<file path="src/rtl/gamma_pipe_mc.sv">
// gamma_pipe_mc
//   Multi-channel gamma (branch-metric) pipeline for the parallel turbo decoder.
//   Per channel c:  ba1ba3    = s(ba1) + ba3          (M+1 bits, cannot overflow)
//                   ba1ba2ba3 = sat(ba1ba3 + ba2)     (clipped to M+1 bits)
//   s() is selected per beat by scale_sel: x1, x0.75, x0.5 or x0 (floor rounding).
//
// Ports
//   Clock, nReset          rising-edge clock, asynchronous active-low reset
//   in_valid/in_ready      input beat handshake, in_last marks the frame's last beat
//   scale_sel              a-priori scaling, sampled with the beat
//   ba1_i/ba2_i/ba3_i      P packed channels (M, N, N bits)
//   out_valid/out_ready    output beat handshake, out_last aligned with its beat
//   ba1ba3_o/ba1ba2ba3_o   P packed channels of M+1 bits
//   sat_o                  per-channel clip flag of the current output beat
//   sat_cnt_o              frame saturation count, meaningful when out_valid && out_last
//
// Handshake: a beat moves across an interface on a rising edge where valid and
// ready are both high. valid never depends on ready; in_ready depends
// combinationally on out_ready. A full stage whose successor can take its beat
// reloads in the same cycle, so the pipeline runs at one beat per cycle.
module gamma_pipe_mc #(
   parameter int N      = 5,
   parameter int M      = 6,
   parameter int P      = 4,
   parameter int STAGES = 1,
   parameter int CW     = 16
) (
   input  logic                 Clock,
   input  logic                 nReset,
   input  logic                 in_valid,
   output logic                 in_ready,
   input  logic                 in_last,
   input  logic [1:0]           scale_sel,
   input  logic [P*M-1:0]       ba1_i,
   input  logic [P*N-1:0]       ba2_i,
   input  logic [P*N-1:0]       ba3_i,
   output logic                 out_valid,
   input  logic                 out_ready,
   output logic                 out_last,
   output logic [P*(M+1)-1:0]   ba1ba3_o,
   output logic [P*(M+1)-1:0]   ba1ba2ba3_o,
   output logic [P-1:0]         sat_o,
   output logic [CW-1:0]        sat_cnt_o
);

   localparam int PCW = $clog2(P + 1);
   localparam int TW  = ((CW > PCW) ? CW : PCW) + 1;

   // Arithmetic shifts floor toward -inf; 3*a needs two guard bits.
   function automatic logic [M-1:0] scale_f(input logic [M-1:0] a, input logic [1:0] sel);
      logic [M+1:0] ext;
      logic [M+1:0] tri3;
      logic [M-1:0] r;
      ext  = {{2{a[M-1]}}, a};
      tri3 = ext + {ext[M:0], 1'b0};
      case (sel)
         2'b00:   r = a;
         2'b01:   r = tri3[M+1:2];
         2'b10:   r = {a[M-1], a[M-1:1]};
         default: r = '0;
      endcase
      return r;
   endfunction

   function automatic logic [M:0] add13_f(input logic [M-1:0] s, input logic [N-1:0] b3);
      return {s[M-1], s} + {{(M+1-N){b3[N-1]}}, b3};
   endfunction

   // Returns {clip_flag, clipped_sum}. Overflow of M+1 bits shows as the top two
   // bits of the M+2 bit sum disagreeing; the top bit gives the direction.
   function automatic logic [M+1:0] add2_sat_f(input logic [M:0] b13, input logic [N-1:0] b2);
      logic [M+1:0] sum;
      logic [M:0]   r;
      logic         ovf;
      sum = {b13[M], b13} + {{(M+2-N){b2[N-1]}}, b2};
      ovf = sum[M+1] ^ sum[M];
      if (ovf) r = sum[M+1] ? {1'b1, {M{1'b0}}} : {1'b0, {M{1'b1}}};
      else     r = sum[M:0];
      return {ovf, r};
   endfunction

   logic [P*(M+1)-1:0] in_b13;
   logic [P*(M+1)-1:0] s_b123;
   logic [P-1:0]       s_sat;

   // Output stage registers (last stage in either configuration).
   logic               out_v_q;
   logic               out_last_q;
   logic [P*(M+1)-1:0] out_b13_q;
   logic [P*(M+1)-1:0] out_b123_q;
   logic [P-1:0]       out_sat_q;
   logic               out_free;

   always_comb begin
      in_b13 = '0;
      for (int c = 0; c < P; c++)
         in_b13[c*(M+1) +: M+1] = add13_f(scale_f(ba1_i[c*M +: M], scale_sel), ba3_i[c*N +: N]);
   end

   // Output stage can take a new beat when empty or when its beat leaves now.
   assign out_free = !out_v_q || out_ready;

   generate
      if (STAGES == 1) begin : g_one
         always_comb begin
            s_b123 = '0;
            s_sat  = '0;
            for (int c = 0; c < P; c++)
               {s_sat[c], s_b123[c*(M+1) +: M+1]} = add2_sat_f(in_b13[c*(M+1) +: M+1], ba2_i[c*N +: N]);
         end

         assign in_ready = out_free;

         always_ff @(posedge Clock or negedge nReset) begin
            if (!nReset) begin
               out_v_q    <= 1'b0;
               out_last_q <= 1'b0;
               out_b13_q  <= '0;
               out_b123_q <= '0;
               out_sat_q  <= '0;
            end else begin
               if (out_free) out_v_q <= in_valid;
               if (in_valid && out_free) begin
                  out_last_q <= in_last;
                  out_b13_q  <= in_b13;
                  out_b123_q <= s_b123;
                  out_sat_q  <= s_sat;
               end
            end
         end
      end else begin : g_two
         logic               a_v_q;
         logic               a_last_q;
         logic [P*(M+1)-1:0] a_b13_q;
         logic [P*N-1:0]     a_b2_q;

         always_comb begin
            s_b123 = '0;
            s_sat  = '0;
            for (int c = 0; c < P; c++)
               {s_sat[c], s_b123[c*(M+1) +: M+1]} = add2_sat_f(a_b13_q[c*(M+1) +: M+1], a_b2_q[c*N +: N]);
         end

         assign in_ready = !a_v_q || out_free;

         always_ff @(posedge Clock or negedge nReset) begin
            if (!nReset) begin
               a_v_q    <= 1'b0;
               a_last_q <= 1'b0;
               a_b13_q  <= '0;
               a_b2_q   <= '0;
            end else begin
               if (in_ready) a_v_q <= in_valid;
               if (in_valid && in_ready) begin
                  a_last_q <= in_last;
                  a_b13_q  <= in_b13;
                  a_b2_q   <= ba2_i;
               end
            end
         end

         always_ff @(posedge Clock or negedge nReset) begin
            if (!nReset) begin
               out_v_q    <= 1'b0;
               out_last_q <= 1'b0;
               out_b13_q  <= '0;
               out_b123_q <= '0;
               out_sat_q  <= '0;
            end else begin
               if (out_free) out_v_q <= a_v_q;
               if (a_v_q && out_free) begin
                  out_last_q <= a_last_q;
                  out_b13_q  <= a_b13_q;
                  out_b123_q <= s_b123;
                  out_sat_q  <= s_sat;
               end
            end
         end
      end
   endgenerate

   // Frame saturation statistics. The reported count already includes the
   // beat on the output, so the final beat of a frame carries the full total.
   logic [PCW-1:0] pop;
   logic [TW-1:0]  tot;
   logic [CW-1:0]  cnt;
   logic [CW-1:0]  acc_q;
   logic [CW-1:0]  acc_d;

   always_comb begin
      pop = '0;
      for (int c = 0; c < P; c++)
         pop = pop + PCW'(out_sat_q[c]);
      tot   = TW'(acc_q) + TW'(pop);
      cnt   = (tot > TW'({CW{1'b1}})) ? {CW{1'b1}} : tot[CW-1:0];
      acc_d = acc_q;
      if (out_v_q && out_ready) acc_d = out_last_q ? '0 : cnt;
   end

   always_ff @(posedge Clock or negedge nReset) begin
      if (!nReset) acc_q <= '0;
      else         acc_q <= acc_d;
   end

   assign out_valid   = out_v_q;
   assign out_last    = out_last_q;
   assign ba1ba3_o    = out_b13_q;
   assign ba1ba2ba3_o = out_b123_q;
   assign sat_o       = out_sat_q;
   assign sat_cnt_o   = cnt;

endmodule

</file>
<file path="config.mk">
export PLATFORM = asap7
export DESIGN_NAME = gamma_pipe_mc
export DESIGN_NICKNAME = d
export VERILOG_FILES = /design/src/rtl/gamma_pipe_mc.sv
export SDC_FILE = /design/constraint.sdc
export NUM_CORES = 1
export LEC_CHECK = 0
export ABC_AREA = 1
export BUFFER_PORTS_ARGS = -buffer_cell BUFx4_ASAP7_75t_R
export CAP_MARGIN = 40
export CORE_MARGIN = 1
export CORE_UTILIZATION = 62
export CORNER = BC
export CTS_BUF_LIST = BUFx8_ASAP7_75t_R
export DETAILED_ROUTE_END_ITERATION = 8
export PLACE_DENSITY = 0.9
export SLEW_MARGIN = 20
export SYNTH_ARGS = -nofsm -noshare
export SYNTH_HDL_FRONTEND = slang
export SYNTH_SLANG_ARGS = --single-unit
</file>
<file path="constraint.sdc">
# times in ps, capacitances in fF
create_clock -name Clock -period 750 [get_ports Clock]
set_input_delay 37.5 -clock Clock [delete_from_list [all_inputs] [get_ports Clock]]
set_output_delay 37.5 -clock Clock [all_outputs]
set_load 0.5 [all_outputs]
</file>
### Word level (Yosys, flattened, before mapping)

Index checks and enable logic that the tools add are counted.

* $add $sub $neg: 16
* equal/unequal tests: 2
* bitwise logic cells: 4
* reduce and logical (&&, ||, !) cells: 5
* $lt $le $gt $ge: 1
* muxes and demuxes: 14

Operators by type and width (count)
* 6-bit case mux with 3 select lines: 4
* 7-bit two-way mux: 8
* 6-bit by 7-bit adder with 8-bit output: 4
* 7-bit by 5-bit adder with 8-bit output: 4
* 16-bit two-way mux: 2
* 6-bit by 5-bit adder with 7-bit output: 4
* 16-bit by 3-bit adder with 17-bit output: 1
* 17-bit by 16-bit > comparator with 1-bit output, second input constant: 1
* 1-bit XOR: 4
* 2-bit by 1-bit adder with 3-bit output: 1
* 3-bit by 1-bit adder with 3-bit output: 1
* 1-bit by 1-bit adder with 2-bit output: 1
* 2-bit by 1-bit == test with 1-bit output, second input constant: 1
* 2-bit == test, second input constant: 1
* 1-bit logical AND: 2
* 2-bit zero test: 1
* 1-bit zero test: 1
* 1-bit logical OR: 1

* input bits: 71
* bits in registers: 78
* output and inout port bits: 79

### Depth between registers and ports, before layout

Gate-level depths: netlist (run 1).

* depth in word-level cells: 7
* depth in mapped cells: 19

### Worst setup path after synthesis (run 1)

Ideal clock, no wire load.

* path kind: in2reg
* from: input ba1_i[20]
* to: register out_b123_q[26], in the netlist ba1ba2ba3_o[26]
* slack: 357.0 ps
* arrival time: 378.2 ps
* stages on the path: 16
* cells stage by stage: INVx1 -> OA21x2 -> INVx1 -> AO22x1 -> FAx1 -> NOR2x1 -> AO221x1 -> FAx1 -> INVx1 -> FAx1 -> INVx1 -> FAx1 -> FAx1 -> FAx1 -> NOR2x1 -> AO21x1

* longest elaborated chain between the ends: 6
* elaborated cells between the ends (all ways): 7
* classes of those cells: 3 x add/sub; 3 x mux; 1 x bitwise

Ends and longest elaborated chain
* start, declared: line 34 `input logic [P*M-1:0] ba1_i,`
* 6-bit by 7-bit adder with 8-bit output: line 55 `tri3 = ext + {ext[M:0], 1'b0};`
* 6-bit case mux with 3 select lines *: line 56 `case (sel)`
* 6-bit by 5-bit adder with 7-bit output *: line 66 `return {s[M-1], s} + {{(M+1-N){b3[N-1]}}, b3};`
* 7-bit by 5-bit adder with 8-bit output *: line 75 `sum = {b13[M], b13} + {{(M+2-N){b2[N-1]}}, b2};`
* 7-bit two-way mux or 1-bit XOR (tied branches): line 77, 76
* 7-bit two-way mux *: line 77 `if (ovf) r = sum[M+1] ? {1'b1, {M{1'b0}}} : {1'b0, {M{1'b1}}};`
* end signal, assigned: line 119 `out_b123_q <= '0;`
* end signal, assigned: line 126 `out_b123_q <= s_b123;`
* end, declared: line 90 `logic [P*(M+1)-1:0] out_b123_q;`

Mark *: on every way between the ends. The rest lies on a longest branch, timed or not.
A chain may end at the register's enable or synchronous reset.

### Final worst setup path (run 1)

Same ends and word-level chain as after synthesis.

==> results.json, run 1 <==
{
  "hold_violations": 0,
  "ys_ff_latch": 74,
  "synth_ff_type": "DFFASRHQNx1",
  "synthCells": 698,
  "cts-root-buf": "BUFx8",
  "drtPass1Iterations": 4,
  "detail-route-antenna-nets": 0,
  "num_vias": 6658,
  "maxCapViolations": 0,
  "viasPerCell": 6.698,
  "die_y_um": 13.92,
  "rsz0062_at_grt": "false",
  "internal_power_mw": 0.3924,
  "drc": 0,
  "clock_path_buffers": 2,
  "wire_per_inst_um": 1.886,
  "cp-startpoint": "ba1_i[20]",
  "die_area_um2": 193.7,
  "wl_mm": 1.875,
  "diodes": 0,
  "tritoncts": "built",
  "yosysSeqAreaShare_pct": 31.84,
  "crit_buf_inv": 5,
  "clk_pin_slew_ps": 12,
  "post-route-period-util_pct": 53.76,
  "numCtsBuffers": 9,
  "crit_slowest_cell": "FAx1",
  "worstSetupStartpointType": "input pin",
  "cp_slowest_stage_delay_ps": 65,
  "finalCriticalPeriod_ps": 403.2,
  "synth_commonest_cells": "INVx1 (153), DFFASRHQNx1 (74), AO21x1 (64), NOR2x1 (63), OAI21x1 (40)",
  "power.leakage_nw": 58.65,
  "cts_hold_buf": 0,
  "crit_type": "input pin to register",
  "p_comb_share_pct": 50.3,
  "cpMostUsedCell": "FAx1",
  "clk_latency_ps": 41,
  "ys_top_cells_by_area": "DFFASRHQNx1 (32%), FAx1 (8.3%), INVx1 (7.6%)",
  "relSlewSlack_pct": 34.87,
  "max_freq_mhz": 2480,
  "coreArea_um2": 137.9,
  "async_reset_ff_share_pct": 100.0,
  "first_iter_violations": 93,
  "gp_congestion": 0.5630,
  "p_switching_mw": 0.2209,
  "crit_chain": "BUFx4 -> INVx1 -> OA21x2 -> INVx1 -> AO22x1 -> FAx1 -> NOR2x1 -> AO221x1 -> FAx1 -> INVx1 -> FAx1 -> INVx1 -> FAx1 -> FAx1 -> FAx1 -> NOR2x1 -> AO21x1",
  "syn_to_final_growth_pct": 23.64,
  "dp_slack_ps": 305.7,
  "cts.sinks": 74,
  "setup_viol": 0,
  "status": "completed",
  "cts_setup_buffers": 0,
  "gr-total-overflow": 0,
  "crit_required_ps": 777,
  "ir_worst_vdd_v": 0.002656,
  "rows": 43,
  "path_max_fanout": 6,
  "final-max-slew-violation-count": 0,
  "skew_ps": 2.813,
  "p_clk_share_pct": 19.2,
  "first_global_vias": 6345,
  "placed_cell_area_um2": 106.6,
  "dieWidth_um": 13.92,
  "cp_top_family": "adder cells",
  "crit_arrival_ps": 430,
  "finalSetupTns_ps": 0,
  "layout_setup_ws_ps": 346.8,
  "p_seq_share_pct": 30.5,
  "syn_area_per_cell_um2": 0.1262,
  "ys_warn_count": 1,
  "grt_max_degree": 75,
  "synth_most_common_cell": "INVx1",
  "start_util_pct": 63.87,
  "grt_usage_pct": 12.24,
  "io_pins": 150,
  "hp-class": "input pin to asynchronous set/reset pin",
  "yosys.area.top_type": "DFFASRHQNx1",
  "synth_area_um2": 88.09,
  "grt_pass1_wl_mm": 3.070,
  "power_mw": 0.6134,
  "fin_nets": 1010,
  "ctsResizeCount": 0,
  "synth_top_area_share_pct": 31.84,
  "io_buffer_count": 145,
  "worstMarginPinSlew_ps": 208.4,
  "htreeDepth": 3,
  "dp_hpwl_mm": 1.536,
  "final_cell_area_um2": 108.9,
  "endpoint_kind": "register",
  "powerDensity_mw_per_mm2": 5632,
  "drive_above_1_share_pct": 29.96,
  "crit-reg2reg-launch": "out_valid",
  "sw_frac_of_total_pct": 36.02,
  "synth_cell_types": 44
}
[final timing paths]
kind                                    to  slack [ps]  cells past startpoint
min reg2reg                       acc_q[1]          41                      1
min in group Clock                acc_q[7]          23                      3
max in group asynchronous         acc_q[6]         676                      1
max reg2reg                 ba1ba2ba3_o[6]         379                      9
min                         ba1ba2ba3_o[9]          12                      1
max                        ba1ba2ba3_o[26]         347                     17
[placed cells by master, fill, tap and decap left out, types with 28 or more instances in the layout]
master and count:
TIEHIx1 74, OA21x2 34, AOI21x1 28, FAx1 36
AO21x1 64, DFFASRHQNx1 74, AND3x1 33, NOR2x1 63
INVx1 152, OAI21x1 40, BUFx4 145
[stage by stage]
step	util, %	hold WS [ps]	std cells
finish	78.96	12.17	994
global route	78.96	17.40	994
CTS	78.96	21.42	994
detailed placement	77.29	40.26	978
global placement	76.87	39.08	976
floorplan	-	20.60	776
[worst register-to-register path, delay by kind of cell, from the launching register on]
kind | cells | stage delay, ps
flops | 1 | 47
simple gates | 2 | 138
compound gates | 2 | 41
buf+inv | 5 | 130
[metal layers]
metal / GRT usage [%] / wire [um] / vias up
M1: - / - / 2435
M2: 27.18 / 589 / 3619
M3: 25.11 / 947 / 507
M4: 3.652 / 248 / 97
M5: 4.045 / 91 / 0
M6: 0 / 0 / 0
M7: 0 / 0 / -
[logic make-up (layout without fill, tap and decap cells)]
group | Yosys count | count (layout) | synth area share [%]
AO/OA/AOI/OAI | 199 | 199 | 24.53
buffers and inverters | 195 | 327 | 11.57
AND/OR/NAND/NOR | 159 | 159 | 17.58
flip-flops | 74 | 74 | 31.84
adder cells (fa/ha/maj) | 37 | 37 | 8.491
XOR/XNOR | 32 | 32 | 5.892
other | 2 | 80 | 0.09930
[flip-flops by register name, summed over array words and instances, names as in the netlist]
register,cells
acc_q,16
ba1ba2ba3_o,28
ba1ba3_o,28
out_last,1
out_valid,1
[power by group through the flow]
stage	combinational, mW	clock, mW	sequential, mW
6_report	0.309	0.118	0.187
5_1_grt	0.323	0.124	0.188
4_1_cts	0.310	0.119	0.187
3_5_place_dp	0.309	0	0.189
3_3_place_gp	0.303	0	0.189
2_1_floorplan	0.205	0	0.188
[layout make-up]
class                      instances  area (um^2)
sequential                        74        28.05
tap                               86        2.508
tie                               80        3.499
multi-input combinational        427        49.76
clock buffer                       9        1.575
timing repair buffer             147        15.38
clock inverter                     7       0.7290
fill                             673        29.01
inverter                         164        7.407
No activity file was read; power rests on OpenSTA's default activity.
==> inputs of run 2 (changes only) <==
--- a/config.mk
+++ b/config.mk
@@ -9,11 +9,11 @@
 export BUFFER_PORTS_ARGS = -buffer_cell BUFx4_ASAP7_75t_R
 export CAP_MARGIN = 40
 export CORE_MARGIN = 1
-export CORE_UTILIZATION = 62
+export CORE_UTILIZATION = 57
 export CORNER = BC
 export CTS_BUF_LIST = BUFx8_ASAP7_75t_R
 export DETAILED_ROUTE_END_ITERATION = 8
-export PLACE_DENSITY = 0.9
+export PLACE_DENSITY = 0.84
 export SLEW_MARGIN = 20
 export SYNTH_ARGS = -nofsm -noshare
 export SYNTH_HDL_FRONTEND = slang
==> constraint.sdc (replaced) <==
# times in ps, capacitances in fF
create_clock -name Clock -period 380 [get_ports Clock]
set_input_delay 19 -clock Clock [delete_from_list [all_inputs] [get_ports Clock]]
set_output_delay 19 -clock Clock [all_outputs]
set_load 0.5 [all_outputs]
==> results.json, run 2 (same netlist as run 1, synthesis figures left out) <==
{
  "finalSetupTns_ps": 0,
  "fin_nets": 1032,
  "clk_pin_slew_ps": 13,
  "wire_per_inst_um": 1.798,
  "path_max_fanout": 10,
  "setup_viol": 0,
  "diodes": 0,
  "layout_common_cells": "INVx1 (153), BUFx4 (145), DFFASRHQNx1 (74), TIEHIx1 (74), AO21x1 (64)",
  "io_buffer_count": 145,
  "drtPass1Iterations": 4,
  "p_seq_share_pct": 30.1,
  "cts.sinks": 74,
  "grt_usage_pct": 11.09,
  "worstMarginPinSlew_ps": 153.8,
  "skew_ps": 2.105,
  "drive_above_1_share_pct": 31.51,
  "dp_slack_ps": -34.48,
  "post-route-period-util_pct": 91.95,
  "min_to": "acc_q[4]",
  "cpMostUsedCell": "FAx1",
  "first_iter_violations": 103,
  "num_vias": 6669,
  "min-delay-start": "out_ready",
  "coreArea_um2": 150.2,
  "powerDensity_mw_per_mm2": 11060,
  "worstSetupStartpointType": "input pin",
  "rows": 45,
  "hold_violations": 0,
  "dp_hpwl_mm": 1.525,
  "clock_path_buffers": 2,
  "p_switching_mw": 0.4363,
  "r2r_setup_slack_ps": 144,
  "grt_pass1_wl_mm": 3.050,
  "htreeDepth": 3,
  "dieWidth_um": 14.43,
  "cp_slowest_stage_delay_ps": 61,
  "detail-route-antenna-nets": 0,
  "gp_congestion": 0.5679,
  "syn_to_final_growth_pct": 25.32,
  "hp-class": "input pin to register",
  "viasPerCell": 6.538,
  "tritoncts": "built",
  "grt_max_degree": 75,
  "gr-total-overflow": 0,
  "internal_power_mw": 0.7848,
  "finalCriticalPeriod_ps": 349.4,
  "status": "completed",
  "final_common_cell": "INVx1",
  "holdPathStages": 3,
  "layout_setup_ws_ps": 30.59,
  "power.leakage_nw": 59.62,
  "numCtsBuffers": 9,
  "crit_slowest_cell": "FAx1",
  "crit_arrival_ps": 375,
  "relSlewSlack_pct": 51.92,
  "crit_required_ps": 405,
  "ir_worst_vdd_v": 0.003185,
  "r2r.worst_path.cells": 6,
  "n_fill_cell": 773,
  "wl_mm": 1.834,
  "drt-m2-wl_um": 626,
  "p_comb_share_pct": 51.0,
  "crit_chain": "BUFx4 -> INVx4 -> NAND2x2 -> INVx4 -> BUFx3 -> OA21x2 -> OAI21x1 -> FAx1 -> FAx1 -> INVx1 -> FAx1 -> INVx1 -> FAx1 -> FAx1 -> FAx1 -> NOR2x1 -> AO21x1",
  "p_clk_share_pct": 18.9,
  "routed-wl-m3_um": 934,
  "cts-root-buf": "BUFx8",
  "maxCapViolations": 0,
  "start_util_pct": 58.63,
  "endpoint_kind": "register",
  "crit_buf_inv": 6,
  "sw_frac_of_total_pct": 35.73,
  "io_pins": 150,
  "worstReg2RegEnd": "ba1ba2ba3_o[6]",
  "die_area_um2": 208.3,
  "crit_type": "input pin to register",
  "crit-reg2reg-launch": "out_valid",
  "rsz0062_at_grt": "false",
  "clk_latency_ps": 40,
  "first_global_vias": 6506,
  "drc": 0,
  "cp_top_family": "adder cells",
  "final-max-slew-violation-count": 0,
  "m4_length_um": 189,
  "die_y_um": 14.43,
  "ctsResizeCount": 0,
  "max_freq_mhz": 2862
}
run 2: worst max path at each step:
stage / startpoint / to / slack [ps] / cells after the start
2_1_floorplan: ba1_i[20] / ba1ba2ba3_o[26] / 6 / 16
3_3_place_gp: ba1_i[20] / ba1ba2ba3_o[26] / -22 / 17
3_5_place_dp: ba1_i[20] / ba1ba2ba3_o[26] / -34 / 17
4_1_cts: ba1_i[20] / ba1ba2ba3_o[26] / 7 / 17
5_1_grt: scale_sel[1] / ba1ba2ba3_o[12] / 15 / 17
6_report: scale_sel[1] / ba1ba2ba3_o[26] / 31 / 17
run 2: layout make-up:
cell class	instances	area (um^2)	share of cell area [%]
Multi-Input combinational cell	427	49.76	45.07
Clock buffer	9	1.575	1.426
Inverter	164	7.407	6.709
Sequential cell	74	28.05	25.41
Tie cell	80	3.499	3.170
Tap cell	90	2.624	2.377
Clock inverter	7	0.5395	0.4886
Timing Repair Buffer	169	16.94	15.35
run 2: tightest hold or removal path, delay by kind of cell:
| family | cells | cell delay [ps] |
|---|---|---|
| buffers and inverters | 1 | 17 |
| AO/OA/AOI/OAI | 2 | 20 |
run 2: power by group through the flow:
stage / logic (mW) / registers (mW) / clock network, mW
final: 0.622 / 0.368 / 0.231
after global routing: 0.651 / 0.371 / 0.243
after CTS: 0.621 / 0.368 / 0.234
after detailed placement: 0.619 / 0.373 / 0
after global placement: 0.611 / 0.372 / 0
after floorplan: 0.404 / 0.370 / 0
run 2: metal layers:
metal	vias up	GRT usage [%]	part of all wire, %
M3	439	23.30	51
M2	3640	24.74	34
M1	2481	-	-
M5	2	3.458	4.5
M7	-	0	0
M4	107	2.565	10
M6	0	0	0
run 2: what timing repair did:
item / in CTS / in global routing
hold endpoints to repair: 0 / 1
endpoints found under the setup margin: 0 / 1
hold buffers: 0 / 1
setup buffers: 0 / 2
run 2: stage by stage:
step | std cells | utilization [%] | power, mW | area (um^2) | hold WS (ps)
floorplan | 776 | - | 0.7741 | 91.50 | 2.097
global placement | 1001 | 71.91 | 0.9837 | 108.0 | 39.06
detailed placement | 1001 | 71.91 | 0.9925 | 108.0 | 39.48
CTS | 1017 | 73.31 | 1.222 | 110.2 | 3.449
global route | 1020 | 73.48 | 1.265 | 110.4 | 2.740
finish | 1020 | 73.48 | 1.221 | 110.4 | 4.012
==> inputs of run 3 (changes only) <==
--- a/config.mk
+++ b/config.mk
@@ -13,6 +13,7 @@
 export CORNER = BC
 export CTS_BUF_LIST = BUFx8_ASAP7_75t_R
 export DETAILED_ROUTE_END_ITERATION = 8
+export MAX_ROUTING_LAYER = M5
 export PLACE_DENSITY = 0.84
 export SLEW_MARGIN = 20
 export SYNTH_ARGS = -nofsm -noshare
==> results.json, run 3 (same netlist as run 1, synthesis figures left out) <==
{
  "status": "finished, violations left",
  "violations": "hold timing",
  "path_max_fanout": 13,
  "powerDensity_mw_per_mm2": 11190,
  "hold_slack_ps": -3.369,
  "use_m4_pct": 2.433,
  "diodes": 0,
  "wl_mm": 1.847,
  "gp_congestion": 0.6278,
  "cts_hold_buf": 0,
  "max_freq_mhz": 2851,
  "skew_ps": 2.043,
  "maxCapViolations": 0,
  "power_mw": 1.235,
  "worstSetupStartpointType": "input pin",
  "hold_violations": 2,
  "m4_length_um": 183,
  "ir_worst_vdd_v": 0.003508,
  "dieWidth_um": 14.43,
  "p_seq_share_pct": 29.8,
  "syn_to_final_growth_pct": 25.29,
  "grtUsagem3_pct": 23.50,
  "detail-route-antenna-nets": 0,
  "p_clk_share_pct": 19.9,
  "routed-wl-m3_um": 937,
  "relSlewSlack_pct": 52.26,
  "rsz0062_at_grt": "false",
  "p_switching_mw": 0.4319,
  "postLayoutCoreUtil_pct": 73.46,
  "crit_arrival_ps": 377,
  "wire_per_inst_um": 1.816,
  "grt_busiest_layer": "M2",
  "first_iter_violations": 86,
  "ctsResizeCount": 0,
  "die_area_um2": 208.3,
  "hp-class": "input pin to asynchronous set/reset pin",
  "internal_power_mw": 0.8033,
  "p_comb_share_pct": 50.2,
  "numCtsBuffers": 9,
  "htreeDepth": 3,
  "drc": 0,
  "drt-m2-wl_um": 646,
  "finalCriticalPeriod_ps": 350.8,
  "tritoncts": "built",
  "grt_pass1_wl_mm": 3.075,
  "post-route-period-util_pct": 92.32,
  "io_buffer_count": 145,
  "layout_setup_ws_ps": 29.20,
  "io_pins": 150,
  "dp_slack_ps": -32.16,
  "power.leakage_nw": 59.67,
  "coreArea_um2": 150.2,
  "gr-total-overflow": 0,
  "clock_path_buffers": 2,
  "final_cell_area_um2": 110.4,
  "final_common_cell": "INVx1",
  "layout_common_cells": "INVx1 (152), BUFx4 (145), DFFASRHQNx1 (74), TIEHIx1 (74), AO21x1 (64)",
  "r2r.worst_path.cells": 6,
  "fin_nets": 1030,
  "dp_hpwl_mm": 1.550,
  "start_util_pct": 58.63,
  "drive_above_1_share_pct": 31.39,
  "rows": 45,
  "first_global_vias": 6429,
  "grt_max_degree": 75,
  "n_fill_cell": 800,
  "cts.sinks": 74,
  "cts_setup_buffers": 0,
  "viasPerCell": 6.453,
  "cts-root-buf": "BUFx8",
  "worstMarginPinSlew_ps": 152.8,
  "grt_use_m2_pct": 25.38,
  "placed_cell_area_um2": 108.0,
  "grt_usage_pct": 14.60,
  "die_y_um": 14.43,
  "setup_viol": 0,
  "clk_latency_ps": 40,
  "drtPass1Iterations": 3,
  "num_vias": 6563,
  "crit_type": "input pin to register",
  "clk_pin_slew_ps": 13,
  "crit_required_ps": 406,
  "sw_frac_of_total_pct": 34.96,
  "final-max-slew-violation-count": 0,
  "endpoint_kind": "register"
}
## run 3: cell types whose count changed in the layout (fill, tap and decap cells not counted), sizes merged
cell  change
INV       -3
## run 3: final cells by class
class | count | area (um^2) | area share, %
multi-input cells | 427 | 49.76 | 45.09
flip-flops and latches | 74 | 28.05 | 25.42
repair buffers | 167 | 16.78 | 15.20
inverters | 164 | 7.407 | 6.711
tie cells | 80 | 3.499 | 3.170
well taps | 90 | 2.624 | 2.378
clock buffers | 11 | 1.925 | 1.744
clock inverters | 4 | 0.3208 | 0.2906
## run 3: path summary, 6_finish.rpt
| check | startpoint | end | slack [ps] |
|---|---|---|---|
| worst max-delay path | scale_sel[1] | ba1ba2ba3_o[12] | 29 |
| worst min-delay path | nReset | ba1ba3_o[10] | -3 |
| worst max register to register | out_valid | ba1ba2ba3_o[6] | 146 |
| worst min register to register | acc_q[1] | acc_q[1] | 41 |
| max in group asynchronous | nReset | acc_q[2] | 340 |
| min in group Clock | out_ready | acc_q[4] | 5 |
## run 3: worst max-delay path: stages
cell and delay (ps):
BUFx4 19, INVx4 12, NOR2x2 20, AOI22x1 17, NAND2x1 12, NAND2x1 18
FAx1 64, FAx1 37, FAx1 20, INVx1 14, FAx1 15, INVx1 13
FAx1 14, INVx1 13, FAx1 31, AND3x1 20, AO21x1 12
## run 3: layer usage
metal	share of wire (%)	vias up
M3	51	437
M4	9.9	99
M2	35	3552
M5	4.3	0
M1	-	2475
M6	0	0
M7	0	-
## run 3: power groups by stage
stage               clock (mW)  sequential, mW  combinational (mW)
global placement             0           0.372               0.611
detailed placement           0           0.374               0.620
global route             0.256           0.372               0.649
floorplan                    0           0.370               0.404
CTS                      0.248           0.369               0.621
finish                   0.246           0.369               0.620
## run 3: metrics by stage
step / setup TNS, ps / cells
floorplan: 0 / 776
global placement: -25.34 / 1001
detailed placement: -66.07 / 1001
CTS: 0 / 1016
global route: 0 / 1017
finish: 0 / 1017
